===== src/rtl/alu_pkg.sv =====
// Shared definitions for the FIFO_IN -> ALU input control unit.
//   - opcode encodings carried in each FIFO_IN entry
//   - FSM state encoding for in_alu_control_unit
//   - field offsets of the FIFO_IN entry {id, opcode, operand_a, operand_b}
package alu_pkg;

    localparam logic [1:0] OPC_ADD = 2'b00;
    localparam logic [1:0] OPC_SUB = 2'b01;
    localparam logic [1:0] OPC_MUL = 2'b10;
    localparam logic [1:0] OPC_ILL = 2'b11;

    localparam logic [1:0] S_IDLE     = 2'd0;
    localparam logic [1:0] S_FETCH    = 2'd1;
    localparam logic [1:0] S_DISPATCH = 2'd2;

    // Entry layout, LSB first: operand_b, operand_a, opcode, id.
    function automatic int unsigned fld_b_lsb(int unsigned data_size);
        return 0;
    endfunction

    function automatic int unsigned fld_a_lsb(int unsigned data_size);
        return data_size;
    endfunction

    function automatic int unsigned fld_opc_lsb(int unsigned data_size);
        return 2 * data_size;
    endfunction

    function automatic int unsigned fld_id_lsb(int unsigned data_size, int unsigned opc_size);
        return 2 * data_size + opc_size;
    endfunction

endpackage


===== src/rtl/in_alu_op_decode.sv =====
// Combinational opcode decoder for the input control unit.
// Ports:
//   opcode_i   - opcode field of the held FIFO_IN entry
//   add_sel_o  - operation targets the adder (ADD or SUB)
//   mul_sel_o  - operation targets the multiplier
//   sub_o      - adder should subtract
//   illegal_o  - opcode is not a defined operation; entry is dropped
module in_alu_op_decode
    import alu_pkg::*;
#(
    parameter int unsigned OPC_SIZE = 2
) (
    input  logic [OPC_SIZE-1:0] opcode_i,
    output logic                add_sel_o,
    output logic                mul_sel_o,
    output logic                sub_o,
    output logic                illegal_o
);

    always_comb begin
        add_sel_o = 1'b0;
        mul_sel_o = 1'b0;
        sub_o     = 1'b0;
        illegal_o = 1'b0;
        case (opcode_i)
            OPC_SIZE'(OPC_ADD): add_sel_o = 1'b1;
            OPC_SIZE'(OPC_SUB): begin
                add_sel_o = 1'b1;
                sub_o     = 1'b1;
            end
            OPC_SIZE'(OPC_MUL): mul_sel_o = 1'b1;
            default:            illegal_o = 1'b1;
        endcase
    end

endmodule


===== src/rtl/in_alu_control_unit.sv =====
// Input-side control unit: pops tagged operations from FIFO_IN, decodes them and
// presents operands + ID to the adder or multiplier over a valid/ready handshake.
// Illegal opcodes are dropped, pulsed on illegal_op and counted (saturating).
// Ports:
//   clk, rst          - clock, synchronous active-high reset
//   empty_f_in        - FIFO_IN empty flag
//   fifo_in_data      - FIFO_IN read data, valid the cycle after r_en_in
//   r_en_in           - FIFO_IN pop strobe
//   add_ready         - adder accepts an operation
//   mul_ready         - multiplier accepts an operation
//   a_valid_op        - operation presented to the adder
//   m_valid_op        - operation presented to the multiplier
//   op_sub            - adder mode (1 = subtract)
//   op_a, op_b, op_id - operands and transaction ID from the hold register
//   illegal_op        - one-cycle pulse when an illegal entry is dropped
//   illegal_cnt       - saturating count of dropped entries
// FIFO_IN_WIDTH must equal ID_SIZE + OPC_SIZE + 2*DATA_SIZE.
module in_alu_control_unit
    import alu_pkg::*;
#(
    parameter int unsigned DATA_SIZE     = 16,
    parameter int unsigned ID_SIZE       = 8,
    parameter int unsigned OPC_SIZE      = 2,
    parameter int unsigned FIFO_IN_WIDTH = 42,
    parameter int unsigned CNT_WIDTH     = 8
) (
    input  logic                     clk,
    input  logic                     rst,
    input  logic                     empty_f_in,
    input  logic [FIFO_IN_WIDTH-1:0] fifo_in_data,
    output logic                     r_en_in,
    input  logic                     add_ready,
    input  logic                     mul_ready,
    output logic                     a_valid_op,
    output logic                     m_valid_op,
    output logic                     op_sub,
    output logic [DATA_SIZE-1:0]     op_a,
    output logic [DATA_SIZE-1:0]     op_b,
    output logic [ID_SIZE-1:0]       op_id,
    output logic                     illegal_op,
    output logic [CNT_WIDTH-1:0]     illegal_cnt
);

    localparam int unsigned BLsb   = fld_b_lsb(DATA_SIZE);
    localparam int unsigned ALsb   = fld_a_lsb(DATA_SIZE);
    localparam int unsigned OpcLsb = fld_opc_lsb(DATA_SIZE);
    localparam int unsigned IdLsb  = fld_id_lsb(DATA_SIZE, OPC_SIZE);

    logic [1:0]           state_q, state_d;
    logic [ID_SIZE-1:0]   id_q;
    logic [OPC_SIZE-1:0]  opc_q;
    logic [DATA_SIZE-1:0] a_q, b_q;
    logic [CNT_WIDTH-1:0] cnt_q;

    logic add_sel, mul_sel, sub, illegal;
    logic done;

    in_alu_op_decode #(
        .OPC_SIZE (OPC_SIZE)
    ) u_op_decode (
        .opcode_i  (opc_q),
        .add_sel_o (add_sel),
        .mul_sel_o (mul_sel),
        .sub_o     (sub),
        .illegal_o (illegal)
    );

    always_comb begin
        state_d    = state_q;
        r_en_in    = 1'b0;
        a_valid_op = 1'b0;
        m_valid_op = 1'b0;
        op_sub     = 1'b0;
        illegal_op = 1'b0;
        done       = 1'b0;
        case (state_q)
            S_IDLE: begin
                if (!empty_f_in) begin
                    r_en_in = 1'b1;
                    state_d = S_FETCH;
                end
            end
            S_FETCH: state_d = S_DISPATCH;
            S_DISPATCH: begin
                a_valid_op = add_sel;
                m_valid_op = mul_sel;
                op_sub     = add_sel & sub;
                illegal_op = illegal;
                // Illegal entries complete unconditionally; readies of untargeted units are ignored.
                done = illegal | (add_sel & add_ready) | (mul_sel & mul_ready);
                if (done) begin
                    if (!empty_f_in) begin
                        r_en_in = 1'b1;
                        state_d = S_FETCH;
                    end else begin
                        state_d = S_IDLE;
                    end
                end
            end
            default: state_d = S_IDLE;
        endcase
        // Never pop during reset: the popped entry would be lost.
        if (rst) begin
            r_en_in = 1'b0;
        end
    end

    always_ff @(posedge clk) begin
        if (rst) begin
            state_q <= S_IDLE;
            id_q    <= '0;
            opc_q   <= '0;
            a_q     <= '0;
            b_q     <= '0;
            cnt_q   <= '0;
        end else begin
            state_q <= state_d;
            if (state_q == S_FETCH) begin
                id_q  <= fifo_in_data[IdLsb +: ID_SIZE];
                opc_q <= fifo_in_data[OpcLsb +: OPC_SIZE];
                a_q   <= fifo_in_data[ALsb +: DATA_SIZE];
                b_q   <= fifo_in_data[BLsb +: DATA_SIZE];
            end
            if (illegal_op && (cnt_q != {CNT_WIDTH{1'b1}})) begin
                cnt_q <= cnt_q + CNT_WIDTH'(1);
            end
        end
    end

    assign op_a        = a_q;
    assign op_b        = b_q;
    assign op_id       = id_q;
    assign illegal_cnt = cnt_q;

endmodule


===== config.mk =====
export PLATFORM = asap7
export DESIGN_NAME = in_alu_control_unit
export DESIGN_NICKNAME = d
export VERILOG_FILES = /design/src/rtl/alu_pkg.sv /design/src/rtl/in_alu_op_decode.sv /design/src/rtl/in_alu_control_unit.sv
export SDC_FILE = /design/constraint.sdc
export NUM_CORES = 1
export LEC_CHECK = 0
export BUFFER_PORTS_ARGS = -buffer_cell BUFx3_ASAP7_75t_R
export CAP_MARGIN = 0
export CORE_MARGIN = 1.2
export CORE_UTILIZATION = 54
export CORNER = BC
export DETAILED_ROUTE_END_ITERATION = 7
export HOLD_SLACK_MARGIN = 12.0
export PLACE_DENSITY_LB_ADDON = 0.1
export SYNTH_ARGS = -nofsm -noshare
export SYNTH_HDL_FRONTEND = slang
export SYNTH_HIERARCHICAL = 1
export SYNTH_MINIMUM_KEEP_SIZE = 0
export SYNTH_SLANG_ARGS = --single-unit

===== constraint.sdc =====
# times in ps, capacitances in fF
create_clock -name clk -period 242 [get_ports clk]
set_input_delay 36.3 -clock clk [delete_from_list [all_inputs] [get_ports clk]]
set_output_delay 36.3 -clock clk [all_outputs]
set_load 3 [all_outputs]

==> results.py, run 1 <==
metrics = {
    "run_status": {
        "run_status": "finished clean",
    },
    "cells_and_area": {
        "final_area_sq_um": 46.0,
        "num_antenna_cells": 0,
        "multi_input_area_sq_um": 13.2,
        "num-nets-final": 441,
        "seq_area_sq_um": 15.2,
        "fraction_of_layout_instances_using_a_drive_strength_above_1": 0.552,
        "n_fill_cell": 314,
        "syn_to_final_growth_pct": 41.5,
    },
    "timing": {
        "finalHoldViolations": 0,
        "rsz_0062_raised_after_global_routing": "no",
        "slew-limit-headroom": 0.749,
        "post-route-period-util": 0.947,
        "timing.final.crit_period_ps": 229,
        "finalSetupViolations": 0,
        "achievable-frequency_mhz": 4360,
        "setup_total_negative_slack_ps": 0,
        "finalClockSkew_ps": 4.90,
        "worst_slew_pin_slew_ps": 80.3,
        "report.final.slew_viol_count": 0,
        "timing.hold.ws_ps": 12.9,
    },
    "floorplanning": {
        "design.portCount": 100,
        "fp-row-count": 28,
        "die_height_microns": 10.2,
        "core_area_sq_um": 58.0,
        "die-width_microns": 10.2,
        "initial_utilization": 0.560,
        "fp.dieArea_sq_um": 103,
    },
    "setup_path": {
        "critPathLaunchType": "register",
        "regToRegEndpoint": "op_b[11]$_SDFFE_PP0P_",
        "cp.arrival_ps": 193,
        "worstPathMaxFanout": 4,
        "r2r.worst_path.cells": 5,
        "worst-endpoint-required_ps": 206,
        "regToRegStartpoint": "state_q[0]$_SDFFE_PP0P_",
        "worstSetupStartpoint": "opc_q[1]$_SDFFE_PP0P_",
        "critical_path_class": "register to primary output",
        "endpoint": "r_en_in",
        "timing.critical_path.to_type": "primary output",
        "r2r_setup_slk_ps": 50,
    },
    "yosys": {
        "synthDominantAreaCellType": "DFFHQNx1_ASAP7_75t_R",
        "synth_commonest_cells": "54 x INVx1_ASAP7_75t_R, 52 x DFFHQNx1_ASAP7_75t_R, 45 x OA211x2_ASAP7_75t_R, 44 x AO21x1_ASAP7_75t_R, 19 x BUFx2_ASAP7_75t_R",
        "synth_nets": 303,
        "synth-async-reset-ratio": 0,
        "synth_cell_types": 25,
        "number_of_instances_in_the_synthesized_netlist": 256,
        "synth.top_cell.area_share": 0.467,
        "synth_warnings": 33,
        "synth.cell_area_sq_um": 32.5,
        "synth_seq_area_share": 0.467,
        "ys_ff_latch": 52,
        "synth.most_common_cell": "INVx1_ASAP7_75t_R",
        "post_synth.cell_area_avg_sq_um": 0.127,
        "yosys-top-cells-area": "DFFHQNx1_ASAP7_75t_R 47%, OA211x2_ASAP7_75t_R 16%, AO21x1_ASAP7_75t_R 12%, INVx1_ASAP7_75t_R 7.3%, BUFx2_ASAP7_75t_R 4.3%",
        "postSynth.topFlopCell": "DFFHQNx1_ASAP7_75t_R",
    },
    "power": {
        "internal_power_mw": 0.518,
        "power.total_mw": 0.706,
        "leakage_component_of_the_power_nw": 29.6,
        "power.switching_mw": 0.188,
        "clockPowerShare": 0.236,
        "powerDensity_mw_per_mm2": 15400,
        "power.share.sequential": 0.507,
        "power.ir.vdd_worst_mv": 3.63,
        "power.share.combinational": 0.257,
        "power.switching_fraction": 0.266,
    },
    "cts": {
        "cts-htree-levels": 2,
        "cts_post_setup_buffers_inserted": 0,
        "clock_tree.root_cell": "BUFx2_ASAP7_75t_R",
        "cts_inserted_buffers": 5,
        "cts_sinks": 52,
        "cts_buffer_depth": 2,
        "cts_tree": "built",
        "cts.clk_slew.worst_paths_ps": 34,
        "insertion_delay_ps": 43,
    },
    "place": {
        "place_hpwl_microns": 515,
        "place_congestion": 0.545,
        "portBuffers": 99,
        "post_dp_cell_area_sq_um": 41.9,
    },
    "detailed_routing": {
        "drtIter0Drc": 69,
        "post_drt_wl_per_cell_microns": 1.67,
        "final_antenna_net_count": 0,
        "wl_m2_microns": 258,
        "post_drt_via_cell_ratio": 6.24,
        "wirelength_microns": 753,
        "drt_pre_antenna_iters": 4,
        "wl_m3_microns": 341,
        "drc_errors": 0,
        "m4RoutedLength_microns": 90,
        "routed-via-count": 2816,
    },
    "job": {
        "timing.max_cap.violations": 0,
    },
    "worst_hold_path": {
        "min_path_type": "input pin to register",
    },
    "global_routing": {
        "first_global_vias": 2775,
        "total_global_routing_overflow": 0,
        "grt_first_pass_wirelength_microns": 1220,
        "grt_use_total": 0.0916,
        "largest_net_degree_at_the_start_of_global_routing": 48,
    },
}
-- registers in the layout, indices dropped and copies added (netlist names) --
| name | cells |
|---|---|
| opc_q | 2 |
| illegal_cnt | 8 |
| state_q | 2 |
| op_id | 8 |
| op_a | 16 |
| op_b | 16 |
-- logic make-up (layout without fill, tap and decap cells) --
kind of cell / after synthesis / in the layout / synth area share
DFF: 52 / 52 / 0.467
AOI/OAI and AO/OA: 98 / 98 / 0.317
buffers and inverters: 77 / 216 / 0.127
and+or+nand+nor: 29 / 29 / 0.0898
-- timing repair --
item	CTS	global route
hold buffers	45	0
hold endpoints to repair	48	0
setup endpoints to repair	0	1
gates resized for setup	0	1
-- power by group through the flow --
stage,clock network [mW],logic [mW],registers [mW]
3_5_place_dp,0,0.164,0.371
2_1_floorplan,0,0.107,0.369
3_3_place_gp,0,0.164,0.370
6_report,0.167,0.181,0.358
5_1_grt,0.177,0.189,0.360
4_1_cts,0.168,0.182,0.358
-- area by class of cell --
class / count / share of cell area
Clock buffer: 7 / 0.0146
Timing Repair Buffer: 151 / 0.274
Multi-Input combinational cell: 127 / 0.288
Inverter: 57 / 0.0562
Tap cell: 56 / 0.0355
Sequential cell: 52 / 0.330
Clock inverter: 1 / 0.00159
-- per-layer routing --
layer / vias up / GRT usage / share of wire
M4: 64 / 0.0413 / 0.12
M5: 0 / 0.0479 / 0.082
M1: 1137 / - / -
M6: 0 / 0 / 0
M7: - / 0 / 0
M3: 178 / 0.171 / 0.45
M2: 1437 / 0.191 / 0.34
-- worst min path at each step --
stage | start | end | slack, ps | cells after the start
finish | rst | illegal_cnt[4]$_SDFFE_PP0P_ | 13 | 3
global route | rst | illegal_cnt[4]$_SDFFE_PP0P_ | 12 | 3
CTS | rst | illegal_cnt[4]$_SDFFE_PP0P_ | 13 | 3
detailed placement | illegal_cnt[7]$_SDFFE_PP0P_ | illegal_cnt[7]$_SDFFE_PP0P_ | 43 | 1
global placement | illegal_cnt[7]$_SDFFE_PP0P_ | illegal_cnt[7]$_SDFFE_PP0P_ | 42 | 1
floorplan | illegal_cnt[7]$_SDFFE_PP0P_ | illegal_cnt[7]$_SDFFE_PP0P_ | 41 | 1
-- critical path, cell delays in order, from the launching register on --
cell and delay (ps):
DFFHQNx1_ASAP7_75t_R 40, INVx1_ASAP7_75t_R 14, INVx4_ASAP7_75t_R 10, NOR2x1_ASAP7_75t_R 10, AO22x1_ASAP7_75t_R 20, OR3x1_ASAP7_75t_R 26
AND4x1_ASAP7_75t_R 16, BUFx3_ASAP7_75t_R 15
-- through the flow --
stage | std cells | setup slack (ps) | utilization
2_1_floorplan | 256 | 73.4 | -
3_3_place_gp | 398 | 58.7 | 0.723
3_5_place_dp | 398 | 57.3 | 0.723
4_1_cts | 451 | 8.51 | 0.793
5_1_grt | 451 | 4.44 | 0.793
6_report | 451 | 12.8 | 0.793
-- layout by cell type (no fill, tap or decap), drive strengths merged --
master  instances
AOI211          3
OA21            3
DFFHQN         52
INV            58
NOR2            3
OR3             8
OR2             2
OR4             2
OA211          45
AOI21           1
AND2            3
AO21           44
BUF           158
AO22            1
OAI21           1
AND3            3
AND4            3
NAND2           2
NOR3            3
Power figures use the tool's default switching activity.
==> inputs of run 2 (changes only) <==
==> constraint.sdc (replaced) <==
# times in ps, capacitances in fF
create_clock -name clk -period 242 [get_ports clk]
set_input_delay 48.4 -clock clk [delete_from_list [all_inputs] [get_ports clk]]
set_output_delay 48.4 -clock clk [all_outputs]
set_load 3 [all_outputs]
==> run 2 against run 1 <==
  * Clock skew fell by 0.66 ps
  * Flip-flop and latch count did not move
  * Register-to-register slack got worse by 6 ps
  * Critical endpoint unchanged
  * Largest power group unchanged
  * Sequential share of layout area rose by 2.5 points
  * Critical path depth did not move
  * Largest cell class unchanged
==> results.py, run 2 (synthesis results as in run 1) <==
metrics = {
    "run_status": {
        "run_status": "finished clean",
    },
    "detailed_routing": {
        "post_drt_wl_per_cell_microns": 1.72,
        "routed-via-count": 2585,
        "wl_m2_microns": 259,
        "drtIter0Drc": 101,
        "wl_m3_microns": 310,
        "drc_errors": 0,
        "post_drt_via_cell_ratio": 6.34,
        "wirelength_microns": 703,
        "m4RoutedLength_microns": 82,
        "drt_pre_antenna_iters": 2,
        "final_antenna_net_count": 0,
    },
    "setup_path": {
        "crit_cells": 7,
        "cpPeakStageDelay_ps": 43,
        "timing.critical_path.to_type": "primary output",
        "regToRegEndpoint": "op_b[6]$_SDFFE_PP0P_",
        "cp.arrival_ps": 186,
        "critical_path_class": "register to primary output",
        "regToRegStartpoint": "state_q[0]$_SDFFE_PP0P_",
        "r2r.worst_path.cells": 5,
        "cp_delay_by_family_top": "simple AND/OR/NAND/NOR gates",
        "r2r_setup_slk_ps": 44,
        "critPathLaunchType": "register",
        "crit_chain": "INVx2, INVx4, NOR2x2, AO22x1, OR3x1, AND4x1, BUFx3",
        "slowest_stage": "DFFHQNx1_ASAP7_75t_R",
        "worstPathMaxFanout": 4,
        "path_buf_inv": 3,
        "worst-endpoint-required_ps": 194,
    },
    "worst_hold_path": {
        "min_path_type": "input pin to register",
        "hold_path.startpoint": "empty_f_in",
        "holdPathStages": 3,
        "holdPathEnd": "state_q[0]$_SDFFE_PP0P_",
    },
    "floorplanning": {
        "core_area_sq_um": 58.0,
        "die-width_microns": 10.2,
        "fp.dieArea_sq_um": 103,
        "fp-row-count": 28,
        "die_height_microns": 10.2,
        "initial_utilization": 0.560,
        "design.portCount": 100,
    },
    "place": {
        "post-place-ws_ps": 47.1,
        "post_dp_cell_area_sq_um": 41.8,
        "place_congestion": 0.543,
        "portBuffers": 99,
        "place_hpwl_microns": 518,
    },
    "cts": {
        "cts_sinks": 52,
        "cts-htree-levels": 2,
        "cts.clk_slew.worst_paths_ps": 32,
        "cts_buffer_depth": 2,
        "cts_inserted_buffers": 5,
        "insertion_delay_ps": 42,
        "cts_tree": "built",
        "clock_tree.root_cell": "BUFx2_ASAP7_75t_R",
    },
    "power": {
        "powerDensity_mw_per_mm2": 15600,
        "power.ir.vdd_worst_mv": 3.84,
        "leakage_component_of_the_power_nw": 27.8,
        "power.total_mw": 0.668,
    },
    "global_routing": {
        "total_global_routing_overflow": 0,
        "first_global_vias": 2517,
        "grt_first_pass_wirelength_microns": 1110,
        "largest_net_degree_at_the_start_of_global_routing": 48,
        "grt_use_total": 0.0839,
    },
    "timing": {
        "rsz_0062_raised_after_global_routing": "yes",
        "finalClockSkew_ps": 4.24,
        "achievable-frequency_mhz": 4260,
        "postLayoutSetupSlackWorst_ps": 7.17,
        "timing.final.crit_period_ps": 235,
        "finalSetupViolations": 0,
        "worst_slew_pin_slew_ps": 83.9,
        "post-route-period-util": 0.970,
        "setup_total_negative_slack_ps": 0,
        "finalHoldViolations": 0,
        "report.final.slew_viol_count": 0,
        "slew-limit-headroom": 0.738,
    },
    "job": {
        "timing.max_cap.violations": 0,
    },
    "cells_and_area": {
        "layout.cells.most_common_list": "107 x BUFx3_ASAP7_75t_R, 53 x INVx1_ASAP7_75t_R, 52 x DFFHQNx1_ASAP7_75t_R",
        "multi_input_area_sq_um": 13.3,
        "seq_area_sq_um": 15.2,
        "n_fill_cell": 338,
        "mostFrequentLayoutCell": "BUFx3_ASAP7_75t_R",
        "final_area_sq_um": 42.7,
        "syn_to_final_growth_pct": 31.6,
        "fraction_of_layout_instances_using_a_drive_strength_above_1": 0.503,
        "num-nets-final": 398,
        "num_antenna_cells": 0,
    },
}
-- run 2: worst max-delay path by stage --
stage                                       start                    to  slack, ps
final                       opc_q[1]$_SDFFE_PP0P_               r_en_in          7
after detailed placement    opc_q[0]$_SDFFE_PP0P_            illegal_op         47
after floorplan                               rst               r_en_in         63
after CTS                   opc_q[1]$_SDFFE_PP0P_               r_en_in        0.1
after global routing        opc_q[1]$_SDFFE_PP0P_               r_en_in         -1
after global placement    state_q[0]$_SDFFE_PP0P_  op_b[4]$_SDFFE_PP0P_         48
-- run 2: stage by stage --
stage | hold WS [ps] | std cells | util
finish | 19.3 | 408 | 0.737
detailed placement | 42.5 | 397 | 0.721
CTS | 13.3 | 405 | 0.732
global placement | 42.3 | 397 | 0.721
global route | 17.5 | 408 | 0.737
floorplan | 41.0 | 256 | -
-- run 2: routing by layer --
layer / up-vias / GRT usage / part of all wire
M4: 64 / 0.0401 / 0.12
M3: 173 / 0.155 / 0.44
M6: 0 / 0 / 0
M1: 1051 / - / -
M2: 1297 / 0.181 / 0.37
M5: 0 / 0.0379 / 0.071
M7: - / 0 / 0
-- run 2: layout make-up --
type / count / share of cell area
sequential: 52 / 0.355
multi-input combinational: 127 / 0.311
timing repair buffer: 108 / 0.221
inverter: 57 / 0.0607
tap: 56 / 0.0382
clock buffer: 8 / 0.0147
-- run 2: worst register-to-register path, stage delays in order, from the launching register on --
cell	delay [ps]
DFFHQNx1_ASAP7_75t_R	58
INVx3_ASAP7_75t_R	8
BUFx3_ASAP7_75t_R	37
NAND2x1_ASAP7_75t_R	27
BUFx3_ASAP7_75t_R	30
OA211x2_ASAP7_75t_R	29
-- run 2: where the power goes --
group	total [mW]	switching, mW	internal [mW]
combinational	0.164	0.0732	0.0911
clock	0.146	0.0970	0.0486
sequential	0.358	0.00746	0.351
total	0.668	0.178	0.491
-- run 2: repair_timing --
item,4_1_cts,5_1_grt
setup endpoints to repair,1,2
setup buffers,0,2
gates resized for setup,1,2
pin swaps,0,4
endpoints found under the hold margin,0,1
hold buffers,0,1
==> inputs of run 3 (changes only) <==
--- a/config.mk
+++ b/config.mk
@@ -5,12 +5,13 @@
 export SDC_FILE = /design/constraint.sdc
 export NUM_CORES = 1
 export LEC_CHECK = 0
-export BUFFER_PORTS_ARGS = -buffer_cell BUFx3_ASAP7_75t_R
+export BUFFER_PORTS_ARGS = -buffer_cell BUFx2_ASAP7_75t_R
 export CAP_MARGIN = 0
 export CORE_MARGIN = 1.2
 export CORE_UTILIZATION = 54
 export CORNER = BC
 export DETAILED_ROUTE_END_ITERATION = 7
+export GPL_TIMING_DRIVEN = 0
 export HOLD_SLACK_MARGIN = 12.0
 export PLACE_DENSITY_LB_ADDON = 0.1
 export SYNTH_ARGS = -nofsm -noshare
==> run 3 against run 2 <==
  * Setup slack worse by 6.2 ps
  * First-iteration DRC count is 46% lower
  * Register-to-register slack better by 13 ps
  * Non-clock buffer count is 15 higher
  * Power is 10% higher
  * Clock-buffer cell count is 1 lower
  * Combinational power is 4% lower
  * Hold slack worse by 2.2 ps
  * Critical path type unchanged
  * Critical endpoint unchanged
==> results.py, run 3 (synthesis results as in run 1) <==
metrics = {
    "run_status": {
        "run_status": "finished clean",
    },
    "detailed_routing": {
        "post_drt_via_cell_ratio": 6.15,
        "final_antenna_net_count": 0,
        "drt_pre_antenna_iters": 4,
        "drc_errors": 0,
        "routed-via-count": 2603,
        "post_drt_wl_per_cell_microns": 1.69,
        "drtIter0Drc": 55,
        "wirelength_microns": 716,
    },
    "timing": {
        "postLayoutSetupSlackWorst_ps": 0.961,
        "timing.final.crit_period_ps": 241,
        "achievable-frequency_mhz": 4150,
        "post-route-period-util": 0.996,
        "finalSetupViolations": 0,
        "slew-limit-headroom": 0.866,
        "worst_slew_pin_slew_ps": 42.8,
        "finalClockSkew_ps": 4.34,
        "report.final.slew_viol_count": 0,
        "rsz_0062_raised_after_global_routing": "yes",
        "setup_total_negative_slack_ps": 0,
        "finalHoldViolations": 0,
    },
    "setup_path": {
        "path_buf_inv": 3,
        "slowest_stage": "DFFHQNx1_ASAP7_75t_R",
        "crit_chain": "INVx2, INVx4, NOR2x2, AO22x2, OR3x1, AND4x1, BUFx3",
        "critical_path_class": "register to primary output",
        "worst-endpoint-required_ps": 194,
        "critPathLaunchType": "register",
        "cp_delay_by_family_top": "simple AND/OR/NAND/NOR gates",
        "worstPathMaxFanout": 4,
        "timing.critical_path.to_type": "primary output",
        "cpPeakStageDelay_ps": 44,
        "cp.arrival_ps": 193,
    },
    "cells_and_area": {
        "final_area_sq_um": 43.0,
        "syn_to_final_growth_pct": 32.3,
        "fraction_of_layout_instances_using_a_drive_strength_above_1": 0.526,
        "mostFrequentLayoutCell": "BUFx2_ASAP7_75t_R",
        "num-nets-final": 413,
        "final-instance-count-excl-fill": 423,
        "num_antenna_cells": 0,
        "n_fill_cell": 339,
        "layout.cells.most_common_list": "121 x BUFx2_ASAP7_75t_R, 52 x INVx1_ASAP7_75t_R, 52 x DFFHQNx1_ASAP7_75t_R",
    },
    "cts": {
        "cts_buffer_depth": 2,
        "insertion_delay_ps": 43,
        "cts_sinks": 52,
        "cts_tree": "built",
        "cts_inserted_buffers": 5,
        "cts-htree-levels": 2,
        "cts.clk_slew.worst_paths_ps": 37,
        "clock_tree.root_cell": "BUFx2_ASAP7_75t_R",
    },
    "place": {
        "portBuffers": 98,
        "place_congestion": 0.542,
        "post_dp_cell_area_sq_um": 41.3,
        "post-place-ws_ps": 44.3,
        "place.detailed.instances": 410,
        "place_hpwl_microns": 552,
    },
    "power": {
        "power.ir.vdd_worst_mv": 4.58,
        "leakage_component_of_the_power_nw": 27.0,
        "powerDensity_mw_per_mm2": 17200,
    },
    "floorplanning": {
        "die-width_microns": 10.2,
        "initial_utilization": 0.560,
        "fp.dieArea_sq_um": 103,
        "fp-row-count": 28,
        "core_area_sq_um": 58.0,
        "die_height_microns": 10.2,
        "design.portCount": 100,
    },
    "job": {
        "timing.max_cap.violations": 0,
    },
    "worst_hold_path": {
        "min_path_type": "input pin to register",
    },
    "global_routing": {
        "largest_net_degree_at_the_start_of_global_routing": 17,
        "grt_use_total": 0.0866,
        "total_global_routing_overflow": 0,
        "grt_first_pass_wirelength_microns": 1150,
        "first_global_vias": 2659,
    },
}
-- run 3: area by class of cell --
type,instances,area [sq um],area share
sequential,52,15.2,0.353
buffer,20,1.53,0.0356
timing repair buffer,103,7.60,0.177
clock buffer,7,1.04,0.0241
multi-input combinational,127,13.3,0.310
inverter,57,2.61,0.0607
tap,56,1.63,0.0380
clock inverter,1,0.0729,0.00170
-- run 3: timing repair --
action,CTS,global route
setup buffers,0,5
gates cloned,0,0
pin swaps,2,4
endpoints found under the hold margin,0,0
hold buffers,0,0
resized for setup,2,4
endpoints found under the setup margin,2,2
-- run 3: per-layer routing --
metal  wire length (microns)  vias up  GRT usage
M7                         0        -          0
M6                         0        0          0
M5                        62        0     0.0450
M4                        87       64     0.0453
M3                       298      159      0.152
M2                       268     1299      0.187
M1                         -     1081          -
-- run 3: final timing paths --
check | startpoint | endpoint | slack, ps | depth (start not counted)
max | opc_q[1]$_SDFFE_PP0P_ | r_en_in | 1 | 7
max reg2reg | opc_q[1]$_SDFFE_PP0P_ | illegal_cnt[6]$_SDFFE_PP0P_ | 57 | 8
min reg2reg | illegal_cnt[7]$_SDFFE_PP0P_ | illegal_cnt[7]$_SDFFE_PP0P_ | 44 | 1
min | rst | illegal_cnt[7]$_SDFFE_PP0P_ | 17 | 2
-- run 3: power breakdown --
part / switching [mW] / internal (mW) / total (mW)
Sequential: 0.00677 / 0.351 / 0.358
Clock: 0.109 / 0.114 / 0.223
Combinational: 0.0749 / 0.0821 / 0.157
-- run 3: per-stage QoR --
step           power, mW   util  hold WS, ps
2_1_floorplan      0.477      -         41.0
3_3_place_gp       0.523  0.712         42.2
3_5_place_dp       0.524  0.712         42.3
4_1_cts            0.737  0.731         15.6
5_1_grt            0.756  0.741         15.1
6_report           0.738  0.741         17.1
